### config.mk
export PLATFORM = ihp-sg13g2
export DESIGN_NAME = mxint8_block_dequant
export DESIGN_NICKNAME = d
export VERILOG_FILES = /design/src/rtl/mxint8_block_dequant.sv
export SDC_FILE = /design/constraint.sdc
export NUM_CORES = 1
export LEC_CHECK = 0
export BUFFER_PORTS_ARGS = -buffer_cell sg13g2_buf_2
export CAP_MARGIN = 20
export CORE_UTILIZATION = 40
export DETAILED_ROUTE_END_ITERATION = 10
export GPL_TIMING_DRIVEN = 1
export SYNTH_ARGS = -nofsm -noshare
export SYNTH_HDL_FRONTEND = slang
export SYNTH_SLANG_ARGS = --single-unit
### constraint.sdc
create_clock -name clk -period 6.96 [get_ports clk]
set_input_delay 0 -clock clk [delete_from_list [all_inputs] [get_ports clk]]
set_output_delay 0 -clock clk [all_outputs]
set_load 0.05 [all_outputs]
### src/rtl/mxint8_block_dequant.sv
// MXINT8 block dequantizer: buffers one block (E8M0 scale + int8 elements) and
// streams it out as float32, one element per cycle, with valid/ready on both sides.
module mxint8_block_dequant #(
    parameter int BLOCK_SIZE  = 32,
    parameter int ELEM_WIDTH  = 8,
    parameter int SCALE_WIDTH = 8,
    localparam int IDX_W      = $clog2(BLOCK_SIZE)
) (
    input  logic                          clk,
    input  logic                          rst_n,
    input  logic                          i_valid,
    output logic                          o_ready,
    input  logic [SCALE_WIDTH-1:0]        i_scale,
    input  logic signed [ELEM_WIDTH-1:0]  i_mxint8_elements [BLOCK_SIZE],
    output logic                          o_valid,
    input  logic                          i_ready,
    output logic [31:0]                   o_float32,
    output logic [IDX_W-1:0]              o_index,
    output logic                          o_last,
    output logic                          o_overflow
);

    localparam int FRAC_BITS = 6;
    localparam logic [IDX_W-1:0] LAST_IDX = IDX_W'(BLOCK_SIZE - 1);

    // PEND: last beat still stalled downstream, but the next block is already buffered.
    typedef enum logic [1:0] {
        IDLE   = 2'd0,
        STREAM = 2'd1,
        PEND   = 2'd2
    } state_t;

    state_t                        state_q, state_d;
    logic [IDX_W-1:0]              idx_q, idx_d;
    logic [SCALE_WIDTH-1:0]        scale_q, scale_d;
    logic signed [ELEM_WIDTH-1:0]  elem_q [BLOCK_SIZE];
    logic signed [ELEM_WIDTH-1:0]  elem_d [BLOCK_SIZE];
    logic [31:0]                   f32_q, f32_d;
    logic                          ovf_q, ovf_d;

    logic                          last_beat;
    logic                          accept;
    logic                          xfer;
    logic [IDX_W-1:0]              idx_nxt;

    // Exact MXINT8 -> float32; returns {overflow, float bits}.
    function automatic logic [32:0] conv(input logic [SCALE_WIDTH-1:0] s,
                                         input logic signed [ELEM_WIDTH-1:0] e);
        logic                 sgn;
        logic [ELEM_WIDTH:0]  e_ext;
        logic [ELEM_WIDTH:0]  mag;
        int                   p;
        logic signed [11:0]   ex;
        logic [22:0]          frac;
        logic [32:0]          res;
        sgn   = e[ELEM_WIDTH-1];
        e_ext = {e[ELEM_WIDTH-1], e};
        mag   = sgn ? (~e_ext + 1'b1) : e_ext;
        p     = 0;
        for (int i = 0; i <= ELEM_WIDTH; i++) begin
            if (mag[i]) p = i;
        end
        ex  = 12'(s) + 12'(p) - 12'(FRAC_BITS);
        res = 33'd0;
        if (s == {SCALE_WIDTH{1'b1}}) begin
            res = {1'b0, 32'h7FC0_0000};
        end else if (e == '0) begin
            res = 33'd0;
        end else if (ex >= 12'sd255) begin
            res = {1'b1, sgn, 31'h7F80_0000};
        end else if (ex >= 12'sd1) begin
            frac = 23'(32'(mag) << (23 - p));
            res  = {1'b0, sgn, ex[7:0], frac};
        end else begin
            frac = 23'(32'(mag) << (32'(s) + 32'd16));
            res  = {1'b0, sgn, 8'h00, frac};
        end
        return res;
    endfunction

    assign last_beat = (idx_q == LAST_IDX);
    assign o_ready   = (state_q == IDLE) || ((state_q == STREAM) && last_beat);
    assign o_valid   = (state_q != IDLE);
    assign o_last    = (state_q != IDLE) && last_beat;
    assign o_float32 = f32_q;
    assign o_overflow = ovf_q;
    assign o_index   = idx_q;
    assign accept    = i_valid && o_ready;
    assign xfer      = o_valid && i_ready;
    assign idx_nxt   = idx_q + IDX_W'(1);

    always_comb begin
        state_d = state_q;
        idx_d   = idx_q;
        scale_d = scale_q;
        elem_d  = elem_q;
        f32_d   = f32_q;
        ovf_d   = ovf_q;
        case (state_q)
            IDLE: begin
                if (accept) begin
                    scale_d          = i_scale;
                    elem_d           = i_mxint8_elements;
                    idx_d            = '0;
                    {ovf_d, f32_d}   = conv(i_scale, i_mxint8_elements[0]);
                    state_d          = STREAM;
                end
            end
            STREAM: begin
                if (!last_beat) begin
                    if (xfer) begin
                        idx_d          = idx_nxt;
                        {ovf_d, f32_d} = conv(scale_q, elem_q[idx_nxt]);
                    end
                end else if (accept) begin
                    scale_d = i_scale;
                    elem_d  = i_mxint8_elements;
                    if (xfer) begin
                        idx_d          = '0;
                        {ovf_d, f32_d} = conv(i_scale, i_mxint8_elements[0]);
                    end else begin
                        state_d = PEND;
                    end
                end else if (xfer) begin
                    state_d = IDLE;
                end
            end
            PEND: begin
                if (xfer) begin
                    idx_d          = '0;
                    {ovf_d, f32_d} = conv(scale_q, elem_q[0]);
                    state_d        = STREAM;
                end
            end
            default: state_d = IDLE;
        endcase
    end

    // Register stage: buffer, index and the converted output element.
    always_ff @(posedge clk or negedge rst_n) begin
        if (!rst_n) begin
            state_q <= IDLE;
            idx_q   <= '0;
            scale_q <= '0;
            f32_q   <= '0;
            ovf_q   <= 1'b0;
            for (int k = 0; k < BLOCK_SIZE; k++) elem_q[k] <= '0;
        end else begin
            state_q <= state_d;
            idx_q   <= idx_d;
            scale_q <= scale_d;
            f32_q   <= f32_d;
            ovf_q   <= ovf_d;
            elem_q  <= elem_d;
        end
    end

endmodule

==> run summary, run 1 <==
Status -> complete, no violations
Detailed Route Iter0 Violations -> 1230
Crit path from -> o_index[1]
Clock Root Buffer -> buf_16
DP HPWL -> 64700 um
Simple-gate portion of the synthesized area -> 0.142
WL final -> 87800 um
Setup TNS -> 0 ns
Clk network pwr share -> 0.249
Initial antenna violation count -> 0
Reg2reg end -> o_float32[18]
Static Leak -> 2870 nW
Internal Power -> 4.40 mW
H-tree depth -> 3
Grt ovf -> 0
Ant diodes -> 0
Cts hold-fix bufs -> 257
Yosys warns -> 1
Largest family of logic cells by synthesized area -> multiplexers
CP Class -> reg -> reg
Clk Latency, worst-skew pair -> 0.27 ns
HP Start -> i_mxint8_elements[251]
Max-fanout violation count -> 0
Crit Path Max Fanout -> 8
Final period util -> 0.771
Sw Ratio -> 0.286
RSZ-0062 raised after global routing -> no
Crit start category -> flop
Post CTS Setup Buffer Count -> 0
Reg2Reg Launch Point -> o_index[1]
Largest net degree at the start of global routing -> 9
# setup viols final -> 0
Well Taps -> 0
Compound-Gate Fraction of Synth Area -> 0.101
Reg2reg path depth -> 24
Post-synthesis cell count -> 1812
Yosys top cell area share -> 0.428
Most frequent cells in the layout -> 327 x mux2_1, 292 x buf_2, 288 x dfrbpq_1
Chip Height -> 322 um
Fillers -> 4290
Core Region -> 0.0812 sq mm
DRT Pass-1 Iters -> 5
Setup crit end kind -> flop
Total GRT Usage -> 0.108
First-pass GRT wire length -> 129000 um
Combinational share of power -> 0.337
Synth Flop Type -> dfrbpq_1
Worst-case hold path end point -> elem_q[251]
Initial core utilization -> 0.406
Site row count -> 75
#FFs+latches synth -> 288
Detail Route Antenna Nets -> 0
Fin. max-slew vios -> 0
Most area-hungry cell type in the Yosys netlist -> dfrbpq_1
CTS buffer count -> 45
Clock Skew -> 0.0119 ns
Vias -> 16.4k
Seq pwr share -> 0.413
PD cells -> 150 mW/mm^2
XOR/XNOR Fraction of Synth Area -> 0.0128
Worst EP arrival -> 5.52 ns
Gpl congestion -> 0.606
Routed wire length per instance -> 36.8 um
Largest cells by area after synthesis -> dfrbpq_1 43%, mux2_1 18%, mux4_1 5.7%, buf_1 3.5%, o21ai_1 2.8%
Seq/Total Area, Yosys -> 0.428
Number of global-route vias before repair -> 16.9k
Clock Tree Buf Depth -> 3
Nets@finish -> 2651
DRC Markers -> 0
Minimum clock period -> 5.36 ns
Avg Cell Area, Syn -> 18.2 sq um
Multiplexer share of the synthesized area -> 0.237
Non-filler cells, final -> 2385
Actual slew at the worst max-slew pin -> 0.500 ns
Clock sinks -> 288
Max_cap viols -> 0
Hold Path Depth -> 3
Placed Cells -> 2079
WP data required -> 7.12 ns
Type of the worst min-delay path -> in -> reg
Vias/cell -> 6.88
Layout Area Growth over Synthesis -> 25.0%
F_max -> 0.186 GHz
CTS tree -> done
Die Width -> 322 um
Slew margin rel. -> 0.800
Fin. Hold Viols -> 0
Fraction of layout cells with a size suffix above 1 -> 0.152
Clk slew on worst S/H paths -> 0.03 ns
Most common cell after layout, fill and taps aside -> mux2_1
Synthesized area -> 0.0330 sq mm
# port buffers -> 292
Peak VDD IR -> 6.14 mV
Post-CTS sizing -> 0
Register-to-register setup slack -> 1.60 ns
Die area -> 0.104 sq mm
Sw Pwr -> 1.77 mW
I/O Pins -> 309
Number of distinct library cells after synthesis -> 40
-- state kept, by name, indices dropped and copies added, names as in the netlist --
signal / count
elem_q: 256
o_float32: 16
o_index: 5
o_overflow: 1
scale_q: 8
state_q: 2
-- worst max-delay path, stage by stage, from the launching register on --
cell and delay (ns):
dfrbpq_1 0.23, buf_1 0.29, buf_1 0.36, buf_1 0.35, buf_1 0.32, mux4_1 0.29
and2_1 0.08, o21ai_1 0.15, and3_2 0.23, buf_1 0.16, and2_1 0.19, nand2_1 0.11
a221oi_1 0.41, nor2_1 0.14, buf_1 0.17, a22oi_1 0.12, nand4_1 0.20, a221oi_1 0.31
a21oi_2 0.20, nor2_2 0.13, buf_1 0.18, mux2_1 0.21, nor4_2 0.20, mux2_1 0.15
a21o_1 0.09
-- worst max-delay path by stage --
stage	to	slack, ns	cells after the start
floorplan	o_float32[18]	3.36	26
global placement	o_float32[18]	1.92	22
finish	o_float32[18]	1.60	24
detailed placement	o_float32[18]	1.69	24
global route	o_float32[20]	1.18	24
CTS	o_float32[18]	1.70	24
-- per-stage QoR --
stage | util | area, sq um | power, mW | hold slack [ns] | setup slack, ns
finish | 0.508 | 41200 | 6.17 | 0.0668 | 1.60
global placement | 0.428 | 34800 | 4.48 | 0.183 | 1.92
detailed placement | 0.428 | 34800 | 4.51 | 0.193 | 1.69
CTS | 0.508 | 41200 | 6.13 | 0.0308 | 1.70
floorplan | - | 33100 | 4.22 | 0.0970 | 3.36
global route | 0.508 | 41200 | 6.39 | 0.0655 | 1.18
-- power groups by stage --
stage | combinational (mW) | clock [mW] | sequential [mW]
floorplan | 1.61 | 0 | 2.61
global placement | 1.92 | 0 | 2.57
detailed placement | 1.94 | 0 | 2.57
CTS | 2.04 | 1.54 | 2.55
global route | 2.23 | 1.60 | 2.57
finish | 2.08 | 1.54 | 2.55
-- cell families (layout without fill, tap and decap cells) --
group,count (synthesis),count (layout)
xor+xnor,29,29
compound gates,313,313
buf+inv,293,851
flops,288,288
other cells,1,16
mux,376,376
simple gates,512,512
-- area by class of cell --
type / count / area (sq um) / share of cell area
multi-input cells: 1230 / 16200 / 0.393
tie cells: 16 / 116 / 0.00282
clock buffers: 49 / 2220 / 0.0539
inverters: 63 / 345 / 0.00836
flip-flops and latches: 288 / 14100 / 0.342
repair buffers: 739 / 8220 / 0.199
-- per-layer routing --
layer | up-vias | track usage | wire, um
Metal1 | 7860 | - | -
Metal2 | 7900 | 0.269 | 45000
Metal4 | 8 | 0.00456 | 4660
Metal3 | 634 | 0.167 | 38200
Metal5 | - | 0 | 12
-- Yosys cell counts (all sizes together) (10+ instances only) --
library cell and instances:
mux2 327, dfrbpq 288, buf 230, nand2 106
o21ai 102, nor2 98, a21oi 79, inv 63
a22oi 55, and2 52, mux4 49, a221oi 48
nand3 47, nor3 44, nand2b 37, a21o 29
xnor2 27, nor4 26, nor2b 22, nand4 21
and3 13, or2 13, or4 12, and4 10
Power figures use the tool's default switching activity.
==> run 2: changes to the inputs <==
==> constraint.sdc (replaced) <==
create_clock -name clk -period 4.9 [get_ports clk]
set_input_delay 0 -clock clk [delete_from_list [all_inputs] [get_ports clk]]
set_output_delay 0 -clock clk [all_outputs]
set_load 0.05 [all_outputs]
==> run summary, run 2 (synthesis gave the netlist of run 1 again) <==
Non-filler cells, final -> 2399 (+0.59%)
Clock sinks -> 288 (unchanged)
Chip Height -> 322 um (unchanged)
Most flops, register -> elem_q
WP data required -> 5.05 ns (-2.07 ns)
Setup crit end kind -> flop
Finished layout cell area -> 0.0414 sq mm (+0.40%)
# setup viols final -> 0 (unchanged)
Clk slew on worst S/H paths -> 0.03 ns (about the same)
Routed wl Metal4 -> 4290 um (-7.9%)
Initial antenna violation count -> 0 (unchanged)
Number of global-route vias before repair -> 16.8k (-0.58%)
F_max -> 0.215 GHz (+15%)
Metal2 wire length -> 45500 um (+1.2%)
Fin. max-slew vios -> 0 (unchanged)
Site row count -> 75 (unchanged)
Clk Latency, worst-skew pair -> 0.27 ns (about the same)
Multi-input gate area -> 0.0162 sq mm (unchanged)
WL final -> 87700 um (about the same)
Metal3 wire length -> 37900 um (-0.60%)
DRT Pass-1 Iters -> 5 (unchanged)
Register-to-register setup slack -> 0.25 ns (-1.35 ns)
Worst EP arrival -> 4.81 ns (-0.71 ns)
Core Util, Final -> 0.510 (+0.00201)
Routed wire length per instance -> 36.6 um (-0.67%)
Total power -> 8.82 mW (+43%)
DRC Markers -> 0 (unchanged)
Detailed Route Iter0 Violations -> 1026 (-17%)
CTS buffer count -> 46 (+2.2%)
Minimum clock period -> 4.65 ns (-0.709 ns)
Clock Tree Buf Depth -> 3 (unchanged)
Static Leak -> 2860 nW (-0.28%)
Detail Route Antenna Nets -> 0 (unchanged)
Die area -> 0.104 sq mm (unchanged)
CP Class -> reg -> reg
PD cells -> 213 mW/mm^2 (+42%)
Type of the worst min-delay path -> in -> reg
Crit Path Max Fanout -> 8 (unchanged)
Slew margin rel. -> 0.814 (+0.0132)
Die Width -> 322 um (unchanged)
Gpl congestion -> 0.606 (about the same)
I/O Pins -> 309 (unchanged)
Max reg flops -> 256 (unchanged)
Clock Skew -> 0.00908 ns (-0.00284 ns)
Well Taps -> 0 (unchanged)
Max_cap viols -> 0 (unchanged)
Max-fanout violation count -> 0 (unchanged)
Vias/cell -> 6.79 (-1.3%)
Fin. Hold Viols -> 0 (unchanged)
# port buffers -> 292 (unchanged)
Total GRT Usage -> 0.108 (about the same)
Grt ovf -> 0 (unchanged)
Core Region -> 0.0812 sq mm (unchanged)
Setup TNS -> 0 ns (unchanged)
DP HPWL -> 64300 um (-0.63%)
Fraction of layout cells with a size suffix above 1 -> 0.158 (+0.00536)
Largest net degree at the start of global routing -> 9 (unchanged)
Ant diodes -> 0 (unchanged)
Most frequent cells in the layout -> 327 x mux2_1, 305 x buf_2, 288 x dfrbpq_1
First-pass GRT wire length -> 129000 um (-0.22%)
Actual slew at the worst max-slew pin -> 0.467 ns (-0.0332 ns)
Nets@finish -> 2664 (+0.49%)
Peak VDD IR -> 5.12 mV (-17%)
Placement Cell Area -> 0.0349 sq mm (+0.18%)
H-tree depth -> 3 (unchanged)
Clock Root Buffer -> buf_16
Status -> complete, no violations
Register area -> 0.0141 sq mm (unchanged)
CTS tree -> done
Most common cell after layout, fill and taps aside -> mux2_1
Crit start category -> flop
Initial core utilization -> 0.406 (unchanged)
Placed Cells -> 2086 (+0.34%)
Vias -> 16.3k (-0.69%)
RSZ-0062 raised after global routing -> no
Layout Area Growth over Synthesis -> 25.5%
Top layer in use -> Metal5
Final period util -> 0.950 (+0.179)
Fillers -> 4282 (-0.19%)
-- run 2: cell count changes in the layout (fill, tap and decap cells not counted) --
| cell | change |
|---|---|
| buf_2 | +13 |
| buf_1 | -1 |
| buf_16 | +1 |
| inv_2 | +1 |
-- run 2: worst paths after layout --
path                                 end                   start  cells after the start
hold / removal               elem_q[251]  i_mxint8_elements[251]                      3
max in group asynchronous    elem_q[247]                   rst_n                      9
setup reg to reg           o_float32[18]              o_index[1]                     23
hold reg to reg            o_float32[23]           o_float32[23]                      2
min in group asynchronous    elem_q[208]                   rst_n                      2
setup / recovery           o_float32[18]              o_index[1]                     23
-- run 2: routing by layer --
metal,vias to the layer above,GRT usage
Metal1,7888,-
Metal2,7813,0.268
Metal3,586,0.166
Metal4,2,0.00702
Metal5,-,0
-- run 2: area by class of cell --
cell class | instances | area share
Inverter | 63 | 0.00833
Tie cell | 16 | 0.00281
Clock inverter | 1 | 0.000175
Clock buffer | 50 | 0.0548
Sequential cell | 288 | 0.341
Timing Repair Buffer | 751 | 0.201
Multi-Input combinational cell | 1230 | 0.392
-- run 2: power by group --
part           total, mW  switching (mW)  internal, mW
Combinational       2.99            1.68          1.31
Sequential          3.62           0.114          3.51
Clock               2.22           0.728          1.48
Total               8.82            2.52          6.30
-- run 2: worst max-delay path, cell delays in order, from the launching register on --
cell and delay [ns]:
dfrbpq_1 0.23, buf_2 0.19, buf_2 0.21, buf_1 0.30, mux4_1 0.31, mux2_1 0.13
a22oi_1 0.16, and3_2 0.22, buf_1 0.15, a21oi_1 0.06, a221oi_1 0.27, a221oi_1 0.14
buf_2 0.14, or2_1 0.20, a221oi_1 0.18, nand4_1 0.23, a221oi_1 0.32, a21oi_2 0.21
nor2_2 0.09, buf_1 0.19, mux2_1 0.21, nor4_2 0.18, mux2_1 0.14, a21o_1 0.09
-- run 2: through the flow --
stage | hold WS, ns | setup slack, ns
5_1_grt | 0.0932 | 0.00777
3_3_place_gp | 0.189 | 0.395
6_report | 0.0939 | 0.245
2_1_floorplan | 0.0970 | 1.30
3_5_place_dp | 0.185 | 0.244
4_1_cts | 0.0511 | 0.239
-- run 2: repair_timing --
| action | CTS | global route |
|---|---|---|
| resized for setup | 0 | 3 |
| setup endpoints to repair | 0 | 6 |
| endpoints found under the hold margin | 260 | 0 |
| setup buffers | 0 | 5 |
| hold buffers | 257 | 0 |
==> run 3: changes to the inputs <==
--- a/config.mk
+++ b/config.mk
@@ -5,10 +5,10 @@
 export SDC_FILE = /design/constraint.sdc
 export NUM_CORES = 1
 export LEC_CHECK = 0
-export BUFFER_PORTS_ARGS = -buffer_cell sg13g2_buf_2
 export CAP_MARGIN = 20
 export CORE_UTILIZATION = 40
 export DETAILED_ROUTE_END_ITERATION = 10
+export DONT_BUFFER_PORTS = 1
 export GPL_TIMING_DRIVEN = 1
 export SYNTH_ARGS = -nofsm -noshare
 export SYNTH_HDL_FRONTEND = slang
==> run summary, run 3 (synthesis gave the netlist of run 1 again) <==
Crit start category -> flop
Minimum clock period -> 4.62 ns (-0.0362 ns)
DRC Markers -> 0 (unchanged)
Fin. Hold Viols -> 97 (+97)
Clock sinks -> 288 (unchanged)
WL final -> 83900 um (-4.4%)
Number of global-route vias before repair -> 15.4k (-8.0%)
Actual slew at the worst max-slew pin -> 0.664 ns (+0.196 ns)
Peak VDD IR -> 6.85 mV (+34%)
PnR worst setup slack -> 0.281 ns (+0.0362 ns)
Hold_ws -> -0.110 ns (-0.204 ns)
# port buffers -> 0 (-100%)
Most frequent cells in the layout -> 327 x mux2_1, 288 x dfrbpq_1, 274 x dlygate4sd3_1
Layout Area Growth over Synthesis -> 17.3%
Fillers -> 4404 (+2.8%)
Nets@finish -> 2346 (-12%)
Most common cell after layout, fill and taps aside -> mux2_1
Vias/cell -> 7.35 (+8.2%)
Core Region -> 0.0812 sq mm (unchanged)
DRT Pass-1 Iters -> 4 (-1)
Chip Height -> 322 um (unchanged)
Crit Path Max Fanout -> 8 (unchanged)
Gpl congestion -> 0.595 (-1.9%)
Grt ovf -> 0 (unchanged)
Initial core utilization -> 0.406 (unchanged)
Final period util -> 0.943 (-0.00738)
Setup crit end kind -> flop
Max-fanout violation count -> 1 (+1)
Placed Cells -> 1737 (-17%)
Clock Skew -> 0.0228 ns (+0.0137 ns)
Ant diodes -> 0 (unchanged)
Setup TNS -> 0 ns (unchanged)
Vias -> 15.3k (-6.2%)
RSZ-0062 raised after global routing -> no
Pre-CTS worst setup slack -> 0.283 ns (+0.0389 ns)
Clock Root Buffer -> buf_16
PD cells -> 224 mW/mm^2 (+5.1%)
WP data required -> 5.05 ns (about the same)
CP Class -> reg -> reg
Highest-delay cell along the critical path -> mux4_1
H-tree depth -> 3 (unchanged)
I/O Pins -> 309 (unchanged)
Fin. max-slew vios -> 0 (unchanged)
Total GRT Usage -> 0.103 (-0.00492)
Total power -> 8.66 mW (-1.8%)
Type of the worst min-delay path -> in -> async
CP cell instances -> buf_1, buf_2, mux4_1, mux2_1, a22oi_1, and3_1, buf_1, nand3_1, buf_1, nand2_1, a221oi_1, buf_2, or2_1, a221oi_1, nand4_1, a221oi_1, a21oi_2, nor2_2, buf_1, mux2_1, nor4_2, mux2_1, a21o_1
Largest net degree at the start of global routing -> 218 (+209)
CTS tree -> done
First-pass GRT wire length -> 122000 um (-5.1%)
Clk Latency, worst-skew pair -> 0.29 ns (+0.02 ns)
Max_cap viols -> 0 (unchanged)
Failing checks -> hold timing, fanout limit
Well Taps -> 0 (unchanged)
Detailed Route Iter0 Violations -> 1064 (+3.7%)
Static Leak -> 2990 nW (+4.7%)
Non-filler cells, final -> 2080 (-13%)
Die Width -> 322 um (unchanged)
Clock Tree Buf Depth -> 3 (unchanged)
Fraction of layout cells with a size suffix above 1 -> 0.0413 (-0.116)
CTS buffer count -> 45 (-2.2%)
Initial antenna violation count -> 1 (+1)
Clk slew on worst S/H paths -> 0.03 ns (about the same)
Max reg flops -> 256 (unchanged)
DP HPWL -> 59600 um (-7.4%)
Slew margin rel. -> 0.735 (-0.0784)
Die area -> 0.104 sq mm (unchanged)
Crit-path most repeated cell -> buf_1
Site row count -> 75 (unchanged)
Detail Route Antenna Nets -> 0 (unchanged)
Status -> finished, violations left
Routed wire length per instance -> 40.3 um (+10%)
# setup viols final -> 0 (unchanged)
Most flops, register -> elem_q
Max incr delay on CP -> 0.32 ns (about the same)
Worst EP arrival -> 4.77 ns (-0.04 ns)
F_max -> 0.217 GHz (+0.78%)
run 3: cell types whose count changed in the layout (fill, tap and decap cells not counted), sizes merged:
cell | before | now
buf | 544 | 209
dlygate4sd3 | 257 | 274
inv | 64 | 63
run 3: timing repair:
action	4_1_cts	5_1_grt
endpoints found under the hold margin	273	12
gates resized for setup	0	1
setup buffers	0	8
hold buffers	271	3
endpoints found under the setup margin	0	4
run 3: worst paths after layout:
path / from / to / slack (ns) / depth (start not counted)
min in group clk: i_scale[5] / o_float32[28] / 0.04 / 4
worst max register to register: o_index[1] / o_float32[18] / 0.28 / 23
worst min-delay path: rst_n / elem_q[53] / -0.11 / 0
max in group asynchronous: rst_n / elem_q[213] / 3.96 / 4
worst max-delay path: o_index[1] / o_float32[18] / 0.28 / 23
worst min register to register: elem_q[60] / elem_q[60] / 0.31 / 1
run 3: layout make-up:
class                           count  area, sq um  share of cell area
Multi-Input combinational cell   1230        16200               0.419
Sequential cell                   288        14100               0.365
Timing Repair Buffer              434         5660               0.146
Clock buffer                       49         2220              0.0575
Inverter                           63          345             0.00891
Tie cell                           16          116             0.00300
run 3: power breakdown:
| part | internal (mW) | switching [mW] | total, mW |
|---|---|---|---|
| registers | 3.51 | 0.234 | 3.74 |
| logic | 1.22 | 1.49 | 2.72 |
| clock network | 1.45 | 0.747 | 2.20 |
| total | 6.19 | 2.47 | 8.66 |
run 3: routing by layer:
layer / track usage / vias to the layer above / wire length, um
Metal5: 0 / - / 57
Metal4: 0.00587 / 9 / 4650
Metal3: 0.158 / 602 / 36400
Metal2: 0.257 / 7415 / 42700
Metal1: - / 7252 / -
run 3: through the flow:
step	instance area [sq um]	utilization
floorplan	33100	-
global placement	31800	0.392
detailed placement	31800	0.392
CTS	38500	0.474
global route	38700	0.476
finish	38700	0.476
run 3: critical path, delay by kind of cell, from the launching register on:
kind                   cells  cell delay (ns)
AO/OA/AOI/OAI              6             0.97
buffers and inverters      6             1.26
flip-flops                 1             0.22
multiplexers               4             0.82
AND/OR/NAND/NOR            7             1.21
